<file path="src/rtl/waveform_pkg.sv">
// Shared types and defaults for the waveform sandbox run controller.
//   sched_state_t : run controller states
//   DEF_*         : default divide ratios and run length
//   div_cnt_width : counter width needed to count 0..div-1 (at least 1 bit)
package waveform_pkg;

   typedef enum logic [1:0] {
      IDLE = 2'd0,
      RUN  = 2'd1,
      DONE = 2'd2
   } sched_state_t;

   localparam int unsigned DEF_FAST_DIV   = 1;
   localparam int unsigned DEF_MED_DIV    = 100;
   localparam int unsigned DEF_SLOW_DIV   = 1000;
   localparam int unsigned DEF_RUN_CYCLES = 20000;
   localparam int unsigned DEF_CW         = 32;

   function automatic int unsigned div_cnt_width(input int unsigned div);
      if (div <= 1) return 1;
      return $clog2(div);
   endfunction

endpackage

</file>
<file path="src/rtl/tick_divider.sv">
// Programmable tick divider: one-cycle strobe each time the counter wraps
// and a square wave that toggles with every strobe.
//   clk, rst : clock, async active-high reset
//   clr      : clear counter and wave (takes priority over run)
//   run      : advance the counter on this edge
//   strobe   : registered one-cycle tick every DIV run edges
//   wave     : registered toggle on each strobe
module tick_divider
   import waveform_pkg::*;
#(
   parameter int unsigned DIV = 1
) (
   input  logic clk,
   input  logic rst,
   input  logic clr,
   input  logic run,
   output logic strobe,
   output logic wave
);

   localparam int unsigned CNT_W = div_cnt_width(DIV);

   logic [CNT_W-1:0] cnt_q, cnt_d;
   logic             strobe_q, strobe_d;
   logic             wave_q, wave_d;
   logic             wrap;

   // Next-state: strobe only ever rises on a wrapping run edge, so it drops
   // automatically one cycle later (or stays high every cycle when DIV=1).
   always_comb begin
      wrap     = (cnt_q == CNT_W'(DIV - 1));
      cnt_d    = cnt_q;
      strobe_d = 1'b0;
      wave_d   = wave_q;
      if (clr) begin
         cnt_d  = '0;
         wave_d = 1'b0;
      end else if (run) begin
         if (wrap) begin
            cnt_d    = '0;
            strobe_d = 1'b1;
            wave_d   = ~wave_q;
         end else begin
            cnt_d = cnt_q + CNT_W'(1);
         end
      end
   end

   always_ff @(posedge clk or posedge rst) begin
      if (rst) begin
         cnt_q    <= '0;
         strobe_q <= 1'b0;
         wave_q   <= 1'b0;
      end else begin
         cnt_q    <= cnt_d;
         strobe_q <= strobe_d;
         wave_q   <= wave_d;
      end
   end

   assign strobe = strobe_q;
   assign wave   = wave_q;

endmodule

</file>
<file path="src/rtl/clk_sched_ctrl.sv">
// Run controller and tick scheduler: one clock, three registered enable
// strobes with matching square waves, and a bounded run length.
//   clk, rst              : clock, async active-high reset
//   start, stop           : level-sampled run control (stop wins)
//   fast/med/slow_en      : one-cycle strobes every *_DIV run cycles
//   fast/med/slow_wave    : toggle on each matching strobe
//   busy, done            : RUN / DONE state flags
//   cycle_cnt             : run cycles elapsed
module clk_sched_ctrl
   import waveform_pkg::*;
#(
   parameter int unsigned FAST_DIV   = DEF_FAST_DIV,
   parameter int unsigned MED_DIV    = DEF_MED_DIV,
   parameter int unsigned SLOW_DIV   = DEF_SLOW_DIV,
   parameter int unsigned RUN_CYCLES = DEF_RUN_CYCLES,
   parameter int unsigned CW         = DEF_CW
) (
   input  logic          clk,
   input  logic          rst,
   input  logic          start,
   input  logic          stop,
   output logic          fast_en,
   output logic          med_en,
   output logic          slow_en,
   output logic          fast_wave,
   output logic          med_wave,
   output logic          slow_wave,
   output logic          busy,
   output logic          done,
   output logic [CW-1:0] cycle_cnt
);

   sched_state_t  state_q, state_d;
   logic [CW-1:0] cycle_cnt_q, cycle_cnt_d;
   logic          busy_q, busy_d;
   logic          done_q, done_d;
   logic          last_cycle;
   logic          div_clr;
   logic          div_run;

   // Next state, cycle counter and divider controls.
   always_comb begin
      state_d     = state_q;
      cycle_cnt_d = cycle_cnt_q;
      last_cycle  = (cycle_cnt_q == CW'(RUN_CYCLES - 1));

      case (state_q)
         IDLE: begin
            if (start && !stop) begin
               state_d     = RUN;
               cycle_cnt_d = '0;
            end
         end
         RUN: begin
            // The abort edge is still a run cycle, so it is counted.
            cycle_cnt_d = cycle_cnt_q + CW'(1);
            if (stop)            state_d = IDLE;
            else if (last_cycle) state_d = DONE;
         end
         DONE: begin
            if (stop) begin
               state_d = IDLE;
            end else if (start) begin
               state_d     = RUN;
               cycle_cnt_d = '0;
            end
         end
         default: state_d = IDLE;
      endcase

      // Dividers advance only on edges that stay in RUN, which suppresses a
      // strobe on the final or abort edge. Waves clear on RUN entry and in IDLE.
      div_run = (state_q == RUN) && (state_d == RUN);
      div_clr = (state_d == IDLE) || ((state_d == RUN) && (state_q != RUN));

      busy_d = (state_d == RUN);
      done_d = (state_d == DONE);
   end

   always_ff @(posedge clk or posedge rst) begin
      if (rst) begin
         state_q     <= IDLE;
         cycle_cnt_q <= '0;
         busy_q      <= 1'b0;
         done_q      <= 1'b0;
      end else begin
         state_q     <= state_d;
         cycle_cnt_q <= cycle_cnt_d;
         busy_q      <= busy_d;
         done_q      <= done_d;
      end
   end

   tick_divider #(.DIV(FAST_DIV)) u_fast (
      .clk    (clk),
      .rst    (rst),
      .clr    (div_clr),
      .run    (div_run),
      .strobe (fast_en),
      .wave   (fast_wave)
   );

   tick_divider #(.DIV(MED_DIV)) u_med (
      .clk    (clk),
      .rst    (rst),
      .clr    (div_clr),
      .run    (div_run),
      .strobe (med_en),
      .wave   (med_wave)
   );

   tick_divider #(.DIV(SLOW_DIV)) u_slow (
      .clk    (clk),
      .rst    (rst),
      .clr    (div_clr),
      .run    (div_run),
      .strobe (slow_en),
      .wave   (slow_wave)
   );

   assign busy      = busy_q;
   assign done      = done_q;
   assign cycle_cnt = cycle_cnt_q;

endmodule
</file>
<file path="config.mk">
export PLATFORM = asap7
export DESIGN_NAME = clk_sched_ctrl
export DESIGN_NICKNAME = d
export VERILOG_FILES = /design/src/rtl/waveform_pkg.sv /design/src/rtl/tick_divider.sv /design/src/rtl/clk_sched_ctrl.sv
export SDC_FILE = /design/constraint.sdc
export NUM_CORES = 1
export LEC_CHECK = 0
export ABC_AREA = 1
export BUFFER_PORTS_ARGS = -buffer_cell BUFx4_ASAP7_75t_R
export CORE_MARGIN = 1
export CORE_UTILIZATION = 36
export CORNER = BC
export CTS_BUF_LIST = BUFx16f_ASAP7_75t_R
export DETAILED_ROUTE_END_ITERATION = 12
export SLEW_MARGIN = 10
export SYNTH_ARGS = -nofsm -noshare
export SYNTH_HDL_FRONTEND = slang
export SYNTH_SLANG_ARGS = --single-unit
</file>
<file path="constraint.sdc">
# times in ps, capacitances in fF
create_clock -name clk -period 560 [get_ports clk]
set_input_delay 56 -clock clk [delete_from_list [all_inputs] [get_ports clk]]
set_output_delay 56 -clock clk [all_outputs]
set_load 5 [all_outputs]
</file>
## Word level (Yosys, flattened, before mapping)

Index checks and enable logic that the tools add are counted.

- $add $sub $neg: 4
- Equal/unequal tests: 12
- Mux-type cells: 37
- Bitwise logic cells: 3
- Reductions and logical operators: 15

Operator list:

| operator | count |
|---|---|
| 32-bit 2-to-1 mux | 3 |
| 32-bit one-hot mux with 3 select lines | 1 |
| 32-bit by 1-bit adder with 32-bit output (second input constant) | 1 |
| 32-bit by 15-bit == test with 1-bit output (second input constant) | 1 |
| 10-bit 2-to-1 mux | 3 |
| 1-bit 2-to-1 mux | 21 |
| 7-bit 2-to-1 mux | 3 |
| 10-bit by 1-bit adder with 10-bit output (second input constant) | 1 |
| 10-bit == test (second input constant) | 1 |
| 2-bit 2-to-1 mux | 5 |
| 2-bit != test (second input constant) | 4 |
| 7-bit by 1-bit adder with 7-bit output (second input constant) | 1 |
| 7-bit == test (second input constant) | 1 |
| 2-bit one-hot mux with 3 select lines | 1 |
| 2-bit AND reduction | 3 |
| 2-bit nonzero test | 3 |
| 2-bit by 1-bit == test with 1-bit output (second input constant) | 2 |
| 2-bit == test (second input constant) | 2 |
| 2-bit zero test | 2 |
| 4-bit AND reduction | 1 |
| 1-bit logical AND | 3 |
| 1-bit NOT | 3 |
| 3-bit nonzero test | 1 |
| 2-bit by 1-bit != test with 1-bit output (second input constant) | 1 |
| 3 further kinds | 3 |

- Flip-flop bits (word level): 60
- Bits of input ports: 4
- Output and inout bits: 40
- Logic and storage cells: 84

## Longest topological paths before layout

Gate-level depths: netlist of the first run.

- Depth after elaboration: 9
- Depth in mapped cells: 11
- Mapped depth without buffers: 10

## Hierarchy

Synthesis of the first run repeated with hierarchy kept, for this count alone.

- Cell total of the unflattened synthesis: 520
- Area, all modules: 63.802 um^2

Modules (own cells, without submodules):

| module | instances | cells each | area each (um^2) | sequential area each (um^2) |
|---|---|---|---|---|
| clk_sched_ctrl | 1 | 345 | 40.620 | 12.889 |
| tick_divider (u_slow) | 1 | 97 | 12.874 | 4.549 |
| tick_divider (u_med) | 1 | 66 | 8.806 | 3.412 |
| tick_divider (u_fast) | 1 | 12 | 1.502 | 0.758 |

## Worst setup path after synthesis of the first run

Ideal clock, no wire load.

- Path kind: register to register
- From: reg, netlist name done
- To: reg cycle_cnt_q[22] (netlist: cycle_cnt[22])
- Setup time: 15.4 ps
- Arrival time: 187.8 ps
- Required time: 544.6 ps
- Path slack: 356.8 ps
- Stages on the path, launching flop included: 11
- Buffers on the path: 1
- Period minus slack after synthesis: 203.2 ps
- Cell sequence: DFFASRHQNx1 > INVx3 > NOR2x1 > BUFx3 > INVx2 > NOR2x1 > AND2x2 > AND2x2 > NAND2x1 > NAND2x1 > OAI21x1

RTL lines:

| element | RTL line | text |
|---|---|---|
| end signal, assigned | clk_sched_ctrl.sv:88 | `cycle_cnt_q <= cycle_cnt_d;` |
| end, declared | clk_sched_ctrl.sv:34 | `logic [CW-1:0] cycle_cnt_q, cycle_cnt_d;` |

==> flow_summary.json, run 1 <==
{
  "run_status": "completed",
  "portBuffers": 43,
  "postSynthAreaPerCell_um2": 0.126,
  "firstDrtPassIters": 4,
  "maxCapViolations": 0,
  "cts_buffer_depth": 2,
  "leakage_nw": 38.2,
  "path_buf_inv": 2,
  "cts_resized": 0,
  "cts_buffers": 9,
  "final.period_utilization_pct": 57.7,
  "clk_pin_slew_ps": 8,
  "insertion_delay_ps": 37,
  "synth-warning-count": 1,
  "worst-path-stages": 9,
  "power.density_mw_per_mm2": 5580,
  "die-area_um2": 235,
  "cp_slowest_cell": "NOR2x1",
  "worst_setup_path_start_kind": "flop",
  "finalSetupViolations": 0,
  "synth_cell_types": 36,
  "hold_ws_ps": 39.8,
  "place.gp.congestion": 0.552,
  "die_h_um": 15.3,
  "required_ps": 581,
  "end_kind": "flop",
  "tns_ps": 0,
  "hold_depth": 1,
  "start_util_pct": 36.4,
  "max_freq_ghz": 3.09,
  "rows": 49,
  "rsz0062_at_grt": "false",
  "final-max-slew-violation-count": 0,
  "ys_seq_area_share_pct": 33.8,
  "ios": 44,
  "critPathKind": "reg -> reg",
  "holdBufCountCts": 0,
  "tritoncts": "built",
  "vias": 4325,
  "slowest_delay_ps": 75,
  "postCtsSetupBuffers": 0,
  "gr-total-overflow": 0,
  "antenna_cells": 0,
  "synthCells": 508,
  "layout_min_cycle_time_ps": 323,
  "drt-initial-drc-count": 89,
  "netlist_area_um2": 63.9,
  "finalHoldViolations": 0,
  "tightestPinTransition_ps": 198,
  "drcViolationCount": 0,
  "clockRootBuffer": "BUFx16f",
  "synth_seq_cells": 57,
  "r2r_setup_slack_ps": 237,
  "min_path_type": "reg -> reg",
  "grt_pass1_vias": 4094,
  "grt_pass1_wl_um": 2010,
  "critPathTopFamily": "simple AND/OR/NAND/NOR gates",
  "via_per_inst": 6.21,
  "dp_hpwl_um": 978,
  "rr_worst_depth": 9,
  "gr-usage-all-layers_pct": 6.91,
  "core_um2": 176,
  "layout.nets": 597,
  "syn2layout_area_growth_pct": 16.1,
  "max_slew_margin_pct": 38.0,
  "drt_wl_total_um": 1260,
  "clock_sinks": 57,
  "arrival_ps": 344,
  "drive_above_1_share_pct": 20.9,
  "wl_per_cell_um": 1.81,
  "clock_skew_ps": 2.58,
  "grt_max_degree": 58,
  "antenna_left": 0,
  "die_w_um": 15.3,
  "ir_worst_vdd_mv": 1.68,
  "path_cells": "INVx3 -> NOR2x1 -> INVx2 -> NOR2x1 -> AND2x2 -> AND2x2 -> NAND2x1 -> NAND2x1 -> OAI21x1",
  "h-tree-depth": 3,
  "worstPathMaxFanout": 29
}
[layout make-up]
class,count,area [um^2]
Fill cell,905,101
Multi-Input combinational cell,347,35.9
Sequential cell,57,21.6
Timing Repair Buffer,44,4.48
Inverter,77,3.60
Clock buffer,9,2.89
Tap cell,98,2.86
Tie cell,57,2.49
Clock inverter,7,0.467
[power breakdown]
part | leakage (nW) | switching [mW] | internal [mW]
Combinational | 29.2 | 0.0446 | 0.0254
Sequential | 5.75 | 0.0115 | 0.102
Clock | 3.23 | 0.0807 | 0.150
[worst paths after layout]
kind,startpoint,to
min reg2reg,u_slow.cnt_q[5]$_DFFE_PP0P_,u_slow.cnt_q[5]$_DFFE_PP0P_
max reg2reg,done$_DFF_PP0_,cycle_cnt[22]$_DFFE_PP0P_
min,u_slow.cnt_q[5]$_DFFE_PP0P_,u_slow.cnt_q[5]$_DFFE_PP0P_
max in group asynchronous,rst,cycle_cnt[7]$_DFFE_PP0P_
min in group asynchronous,rst,cycle_cnt[30]$_DFFE_PP0P_
max,done$_DFF_PP0_,cycle_cnt[22]$_DFFE_PP0P_
[placed cells by master (no fill, tap or decap), drive strengths merged, types with 2 or more instances in the layout]
master / instances
TIEHI: 57
AND3: 9
NOR2: 97
OR4: 17
DFFASRHQN: 57
OAI21: 22
AOI21: 23
INV: 84
NAND3: 12
AO21: 14
AND4: 6
OA21: 6
BUF: 53
AOI22: 2
XOR2: 17
AO22: 3
AND2: 19
NAND2: 86
AO32: 3
OAI22: 7
[synthesized netlist by cell type]
| cell type | number | area (um^2) |
|---|---|---|
| DFFASRHQNx1 | 57 | 21.6 |
| NOR2x2 | 3 | 0.437 |
| BUFx12f | 1 | 0.262 |
| AND4x1 | 4 | 0.408 |
| TIEHIx1 | 1 | 0.0437 |
| OR4x1 | 17 | 1.74 |
| NAND3x1 | 11 | 1.76 |
| NAND2x1 | 80 | 7.00 |
| INVx2 | 6 | 0.350 |
| OAI21x1 | 22 | 2.57 |
| BUFx2 | 4 | 0.292 |
| AND4x2 | 2 | 0.233 |
| BUFx4f | 3 | 0.350 |
| OA211x2 | 1 | 0.117 |
| AND3x1 | 9 | 0.787 |
| AO22x1 | 3 | 0.394 |
| NAND3x2 | 1 | 0.292 |
| INVx5 | 1 | 0.102 |
| AOI22x1 | 2 | 0.292 |
| NOR2x1 | 94 | 8.22 |
| INVx3 | 3 | 0.219 |
| AND2x4 | 1 | 0.146 |
| INVx1 | 67 | 2.93 |
| NOR3x1 | 1 | 0.160 |
| XOR2x2 | 17 | 2.73 |
| OA21x2 | 6 | 0.612 |
| XNOR2x2 | 1 | 0.160 |
| NAND2x2 | 6 | 0.875 |
| BUFx3 | 12 | 1.05 |
| BUFx6f | 6 | 0.875 |
| OAI22x1 | 7 | 1.02 |
| AOI21x1 | 23 | 2.68 |
| AND2x2 | 18 | 1.57 |
| OR3x1 | 1 | 0.0875 |
| AO21x1 | 14 | 1.22 |
| AO32x1 | 3 | 0.350 |
[worst register-to-register path, delay by kind of cell (launching register included)]
family                 cells  stage delay [ps]
AO/OA/AOI/OAI              1                6
flip-flops                 1               47
AND/OR/NAND/NOR            6              173
buffers and inverters      2               81
[registers in the layout, summed over array words and instances, names as in the netlist]
name and cells:
u_slow.cnt_q 10, u_slow.wave 1, u_med.cnt_q 7, u_slow.strobe 1
cycle_cnt 32, u_fast.wave 1, u_med.strobe 1, u_fast.strobe 1
done 1, busy 1, u_med.wave 1
[kinds of logic after synthesis]
logic type / Yosys count / synth area share (%)
compound gates: 81 / 14.5
other cells: 1 / 0.0684
flops: 57 / 33.8
xor+xnor: 18 / 4.51
buf+inv: 103 / 10.1
simple gates: 248 / 37.1
[stage by stage]
step | instances | power [mW] | setup WS [ps] | util, % | cell area [um^2]
finish | 696 | 0.415 | 237 | 42.3 | 74.3
global route | 696 | 0.427 | 226 | 42.3 | 74.3
CTS | 696 | 0.418 | 238 | 42.3 | 74.3
detailed placement | 680 | 0.185 | 242 | 40.3 | 70.9
global placement | 680 | 0.184 | 245 | 40.3 | 70.9
floorplan | 564 | 0.171 | 357 | - | 66.4
[per-layer routing]
metal	GRT usage [%]	part of all wire, %	wire length [um]	vias up
M7	0	0	0	-
M6	0	0	0	0
M5	1.55	2.1	26	0
M4	2.22	6.3	80	43
M3	14.6	53	669	166
M2	15.2	38	485	2412
M1	-	-	-	1704
Note: power is estimated with default switching activity, not from simulation.
==> inputs of run 2 (changes only) <==
--- a/config.mk
+++ b/config.mk
@@ -5,7 +5,7 @@
 export SDC_FILE = /design/constraint.sdc
 export NUM_CORES = 1
 export LEC_CHECK = 0
-export ABC_AREA = 1
+export ABC_AREA = 0
 export BUFFER_PORTS_ARGS = -buffer_cell BUFx4_ASAP7_75t_R
 export CORE_MARGIN = 1
 export CORE_UTILIZATION = 36
==> constraint.sdc (replaced) <==
# times in ps, capacitances in fF
create_clock -name clk -period 335 [get_ports clk]
set_input_delay 33.5 -clock clk [delete_from_list [all_inputs] [get_ports clk]]
set_output_delay 33.5 -clock clk [all_outputs]
set_load 5 [all_outputs]
==> run 2 against run 1 <==
Compared with the run above:
- die area decreased by 18%
- area after synthesis decreased by 20%
- cell area decreased by 16%
- total power increased by 51%
- critical path type unchanged
- register-to-register slack got worse by 160 ps
- highest routed layer unchanged
==> flow_summary.json, run 2 <==
{
  "die_h_um": 13.9,
  "antenna_left": 0,
  "p_clk_share_pct": 60.1,
  "hold_ws_ps": 29.9,
  "final.period_utilization_pct": 77.7,
  "detailed_place.area_um2": 59.4,
  "via_per_inst": 7.03,
  "critPathKind": "reg -> reg",
  "largest_reg_flops": 32,
  "holdBufCountCts": 0,
  "arrival_ps": 291,
  "drcViolationCount": 0,
  "cts_buffer_depth": 2,
  "end_kind": "flop",
  "async_flop_share_pct": 100,
  "finalHoldViolations": 0,
  "switchingPower_mw": 0.187,
  "antenna_cells": 0,
  "finalSetupViolations": 0,
  "h-tree-depth": 3,
  "rr_worst_depth": 5,
  "tightestPinTransition_ps": 148,
  "syn2layout_area_growth_pct": 23.0,
  "yosys-top-cells-area": "DFFASRHQNx1 42%, INVx1 6.1%, AO21x1 5.7%, AND3x1 4.8%, NOR2x1 4.8%",
  "run_status": "completed",
  "finalPower_mw": 0.625,
  "grt_pass1_vias": 3716,
  "p_sw_share_pct": 29.9,
  "seq_power_share_pct": 27.4,
  "netlist_area_um2": 50.9,
  "reg2reg_from": "cycle_cnt[8]$_DFFE_PP0P_",
  "leakage_nw": 32.9,
  "synth_simple_gate_area_share_pct": 30.4,
  "die-area_um2": 193,
  "min_path_type": "in -> reg",
  "wl_per_cell_um": 2.01,
  "worstPathMaxFanout": 10,
  "layout.nets": 489,
  "slowest_delay_ps": 63,
  "critPathTopFamily": "simple AND/OR/NAND/NOR gates",
  "maxCapViolations": 0,
  "yosys.area.top_type": "DFFASRHQNx1",
  "layout_min_cycle_time_ps": 260,
  "path_cells": "OR5x1 -> OR5x2 -> OR5x2 -> OA211x2 -> AO21x2",
  "fillers": 716,
  "fin_area_um2": 62.6,
  "firstDrtPassIters": 4,
  "worst_setup_path_start_kind": "flop",
  "crit_top_cell": "OR5x2",
  "final-max-slew-violation-count": 0,
  "yosysMostFrequentCell": "INVx1",
  "required_ps": 366,
  "die_w_um": 13.9,
  "synth_comb_area_leader": "simple AND/OR/NAND/NOR gates",
  "synth_seq_cells": 57,
  "start_util_pct": 37.1,
  "synth_xor_xnor_area_share_pct": 0,
  "grt_pass1_wl_um": 1840,
  "ys.flop_type": "DFFASRHQNx1",
  "clockRootBuffer": "BUFx16f",
  "portBuffers": 43,
  "drive_above_1_share_pct": 23.9,
  "cp_slowest_cell": "DFFASRHQNx1",
  "core_um2": 137,
  "utilization_pct": 45.6,
  "rsz0062_at_grt": "false",
  "ir_worst_vdd_mv": 4.44,
  "dp_slack_ps": 80.0,
  "vias": 4052,
  "rows": 43,
  "path_buf_inv": 0,
  "yosysTopAreaCellShare_pct": 42.4,
  "max_freq_ghz": 3.84,
  "ys_seq_area_share_pct": 42.4,
  "hold_depth": 3,
  "synth_compound_area_share_pct": 18.6,
  "drt_wl_total_um": 1160,
  "final_cell_mix": "73 x INVx1, 57 x DFFASRHQNx1, 57 x TIEHIx1",
  "insertion_delay_ps": 37,
  "ios": 44,
  "max_slew_margin_pct": 53.6,
  "r2r_setup_slack_ps": 75,
  "tns_ps": 0,
  "r2r_end": "cycle_cnt[29]$_DFFE_PP0P_",
  "postSynthAreaPerCell_um2": 0.132,
  "netlist_top_cells_count": "71 x INVx1, 57 x DFFASRHQNx1, 33 x AO21x1, 28 x AND3x1, 28 x NOR2x1",
  "layout_commonest_cell": "INVx1",
  "dp.cells": 560,
  "grt_max_degree": 58,
  "cts_resized": 0,
  "synth_cell_types": 32,
  "power.density_mw_per_mm2": 9980,
  "tritoncts": "built",
  "synthCells": 387,
  "clock_skew_ps": 3.81,
  "gr-total-overflow": 0,
  "hold_end": "busy$_DFF_PP0_",
  "layout.cells.non_filler": 576,
  "clk_pin_slew_ps": 8,
  "p_comb_share_pct": 12.5,
  "synthAdderAreaFrac_pct": 0,
  "place.gp.congestion": 0.522,
  "min-delay-start": "start",
  "p_int_mw": 0.438,
  "drt-initial-drc-count": 141,
  "synth-warning-count": 1,
  "postCtsSetupBuffers": 0,
  "clock_sinks": 57,
  "fin_ws_ps": 74.7,
  "dp_hpwl_um": 816,
  "gr-usage-all-layers_pct": 7.47,
  "cts_buffers": 9
}
==> run 2: cell count changes after synthesis, sizes merged, moves of 12 or more <==
| cell | before | now |
|---|---|---|
| NAND2 | 86 | 9 |
| NOR2 | 97 | 28 |
| OAI21 | 22 | 0 |
| AO21 | 14 | 35 |
| AOI21 | 23 | 2 |
| AND3 | 9 | 28 |
| OR3 | 1 | 20 |
| XOR2 | 17 | 0 |
| OR2 | 0 | 15 |
| OA211 | 1 | 14 |
| OR5 | 0 | 12 |
==> run 2: final cells by class <==
cell class	instances	area, um^2	area share, %
Tap cell	86	2.51	4.00
Multi-Input combinational cell	243	25.0	39.9
Inverter	71	3.11	4.96
Clock inverter	7	0.379	0.605
Clock buffer	9	2.89	4.61
Timing Repair Buffer	46	4.65	7.43
Sequential cell	57	21.6	34.5
Tie cell	57	2.49	3.98
==> run 2: how the worst max path moves through the flow <==
| stage | startpoint | to | slack, ps | cells after the start |
|---|---|---|---|---|
| final | cycle_cnt[8]$_DFFE_PP0P_ | cycle_cnt[29]$_DFFE_PP0P_ | 75 | 5 |
| after global routing | cycle_cnt[8]$_DFFE_PP0P_ | cycle_cnt[29]$_DFFE_PP0P_ | 72 | 5 |
| after global placement | cycle_cnt[8]$_DFFE_PP0P_ | cycle_cnt[29]$_DFFE_PP0P_ | 82 | 5 |
| after CTS | cycle_cnt[8]$_DFFE_PP0P_ | cycle_cnt[29]$_DFFE_PP0P_ | 78 | 5 |
| after detailed placement | cycle_cnt[8]$_DFFE_PP0P_ | cycle_cnt[29]$_DFFE_PP0P_ | 80 | 5 |
| after floorplan | cycle_cnt[10]$_DFFE_PP0P_ | cycle_cnt[29]$_DFFE_PP0P_ | 101 | 5 |
==> run 2: layer usage <==
| metal | GRT usage, % | vias to the layer above | wire, um |
|---|---|---|---|
| M1 | - | 1516 | - |
| M2 | 17.1 | 2287 | 463 |
| M3 | 14.7 | 217 | 578 |
| M4 | 1.78 | 32 | 80 |
| M5 | 3.08 | 0 | 32 |
| M6 | 0 | 0 | 0 |
| M7 | 0 | - | 0 |
==> run 2: kinds of logic after synthesis <==
kind of cell | count (synthesis)
AOI/OAI and AO/OA | 81
buffers and inverters | 86
DFF | 57
and+or+nand+nor | 162
other | 1
==> run 2: power by group through the flow <==
stage / logic [mW] / registers, mW / clock network (mW)
3_3_place_gp: 0.0780 / 0.173 / 0
4_1_cts: 0.0785 / 0.171 / 0.379
2_1_floorplan: 0.0595 / 0.172 / 0
3_5_place_dp: 0.0786 / 0.173 / 0
5_1_grt: 0.0823 / 0.172 / 0.389
6_report: 0.0782 / 0.171 / 0.375
==> run 2: worst register-to-register path: stages, from the launching register on <==
cell         delay [ps]
DFFASRHQNx1          63
OR5x1                50
OR5x2                51
OR5x2                46
OA211x2              26
AO21x2               19
==> inputs of run 3 (changes only) <==
==> constraint.sdc (replaced) <==
# times in ps, capacitances in fF
create_clock -name clk -period 210 [get_ports clk]
set_input_delay 21 -clock clk [delete_from_list [all_inputs] [get_ports clk]]
set_output_delay 21 -clock clk [all_outputs]
set_load 5 [all_outputs]
==> run 3 against run 2 <==
Compared with the run above:
- the run now ends with negative setup slack unresolved
- sequential power is 54% higher
- cell area is 13% higher
- clock skew is 0.97 ps lower
- core utilization is 6.0 points higher
- global-route usage increased by 0.49 points
- register-to-register slack lost 83 ps
- combinational power increased by 100%
- maximum frequency up 19%
- critical endpoint unchanged
==> flow_summary.json, run 3 (same netlist as run 2, synthesis figures left out) <==
{
  "cp_slowest_cell": "OR5x2",
  "gr-total-overflow": 0,
  "layout.cells.non_filler": 661,
  "clk_pin_slew_ps": 8,
  "critPathKind": "reg -> reg",
  "min_path_type": "in -> async",
  "final-max-slew-violation-count": 0,
  "dp.cells": 632,
  "hold_ws_ps": 11.4,
  "drt-initial-drc-count": 105,
  "register_area_um2": 21.6,
  "gr-usage-all-layers_pct": 7.96,
  "multi_input_area_um2": 25.6,
  "layout.nets": 574,
  "fin_area_um2": 70.9,
  "drcViolationCount": 0,
  "fin_ws_ps": -8.24,
  "drt_wl_total_um": 1250,
  "die_h_um": 13.9,
  "detailed_place.area_um2": 65.9,
  "cts_buffers": 9,
  "vias": 4453,
  "ios": 44,
  "max_freq_ghz": 4.58,
  "r2r_end": "cycle_cnt[29]$_DFFE_PP0P_",
  "slowest_delay_ps": 49,
  "end_kind": "flop",
  "tritoncts": "built",
  "syn2layout_area_growth_pct": 39.2,
  "reg2reg_from": "cycle_cnt[19]$_DFFE_PP0P_",
  "clock_skew_ps": 2.84,
  "wl_m4_um": 99,
  "r2r_setup_slack_ps": -8,
  "layout_min_cycle_time_ps": 218,
  "start_util_pct": 37.1,
  "finalHoldViolations": 0,
  "cts_buffer_depth": 2,
  "max_slew_margin_pct": 81.8,
  "wl_m3_um": 663,
  "rows": 43,
  "clock_sinks": 57,
  "grt_pass1_wl_um": 1960,
  "arrival_ps": 249,
  "finalSetupViolations": 10,
  "wl_per_cell_um": 1.89,
  "violations": "negative setup slack",
  "path_cells": "BUFx3 -> OR4x1 -> OR3x1 -> OR5x2 -> OA211x2 -> AO21x2",
  "run_status": "finished, violations left",
  "via_per_inst": 6.74,
  "fillers": 738,
  "firstDrtPassIters": 4,
  "core_um2": 137,
  "grt_max_degree": 41,
  "dp_slack_ps": -9.76,
  "insertion_delay_ps": 37,
  "tightestPinTransition_ps": 58.1,
  "critPathTopFamily": "simple AND/OR/NAND/NOR gates",
  "wl_m2_um": 455,
  "finalPower_mw": 1.02,
  "dp_hpwl_um": 919,
  "power.density_mw_per_mm2": 14400,
  "grt_pass1_vias": 4144,
  "maxCapViolations": 0,
  "leakage_nw": 45.6,
  "largest_reg_flops": 32,
  "die_w_um": 13.9,
  "antenna_left": 0,
  "clockRootBuffer": "BUFx16f",
  "path_buf_inv": 1,
  "place.gp.congestion": 0.521,
  "rsz0062_at_grt": "true",
  "drive_above_1_share_pct": 36.7,
  "die-area_um2": 193,
  "h-tree-depth": 3,
  "rr_worst_depth": 6,
  "final_cell_mix": "84 x BUFx3, 69 x INVx1, 57 x DFFASRHQNx1, 57 x TIEHIx1, 43 x BUFx4",
  "ir_worst_vdd_mv": 6.50,
  "required_ps": 241,
  "worst_setup_path_start_kind": "flop",
  "worstPathMaxFanout": 6,
  "portBuffers": 43,
  "antenna_cells": 0,
  "final.period_utilization_pct": 104,
  "layout_commonest_cell": "BUFx3"
}
-- run 3: changes by cell type in the layout (fill, tap and decap cells not counted), sizes merged --
cell and change:
AND3 +1, BUF +84
-- run 3: repair_timing --
| action | 4_1_cts | 5_1_grt |
|---|---|---|
| setup endpoints to repair | 27 | 30 |
| hold endpoints to repair | 0 | 0 |
| gates resized for setup | 4 | 3 |
| pin swaps | 14 | 14 |
| gates cloned | 0 | 1 |
| hold buffers | 0 | 0 |
| setup buffers | 2 | 10 |
-- run 3: worst max path at each step --
stage                                         start                     endpoint  slack, ps  depth (start not counted)
after floorplan           cycle_cnt[10]$_DFFE_PP0P_    cycle_cnt[29]$_DFFE_PP0P_        -24                          5
after global placement     cycle_cnt[7]$_DFFE_PP0P_  u_slow.cnt_q[6]$_DFFE_PP0P_         -8                          6
after detailed placement   cycle_cnt[3]$_DFFE_PP0P_    cycle_cnt[30]$_DFFE_PP0P_        -10                          6
after CTS                 cycle_cnt[12]$_DFFE_PP0P_    cycle_cnt[29]$_DFFE_PP0P_         -9                          5
after global routing      cycle_cnt[19]$_DFFE_PP0P_    cycle_cnt[29]$_DFFE_PP0P_        -11                          6
final                     cycle_cnt[19]$_DFFE_PP0P_    cycle_cnt[29]$_DFFE_PP0P_         -8                          6
-- run 3: area by class of cell --
cell class | count | share of cell area [%]
clock buffers | 9 | 4.07
clock inverters | 7 | 0.555
inverters | 71 | 4.46
multi-input cells | 244 | 36.2
flip-flops and latches | 57 | 30.5
well taps | 86 | 3.54
tie cells | 57 | 3.52
repair buffers | 130 | 17.2
-- run 3: per-stage QoR --
step / util, % / setup TNS [ps]
after global routing: 51.6 / -96.3
after floorplan: - / -205
after detailed placement: 48.0 / -118
after CTS: 50.6 / -53.5
final: 51.6 / -40.6
after global placement: 48.0 / -81.9
-- run 3: worst register-to-register path: stages (launching register included) --
cell and delay (ps):
DFFASRHQNx1 41, BUFx3 18, OR4x1 29, OR3x1 30, OR5x2 50, OA211x2 26
AO21x2 18
-- run 3: power by group --
group          leakage, nW  internal, mW  total, mW  switching [mW]
logic                 36.7        0.0676      0.160          0.0922
clock network         3.15         0.397      0.596           0.199
registers             5.73         0.254      0.263         0.00884
-- run 3: per-layer routing --
metal	global-route usage, %	part of all wire [%]
M7	0	0
M6	0	0
M5	2.48	2.4
M4	2.59	7.9
M3	17.0	53
M2	16.6	36
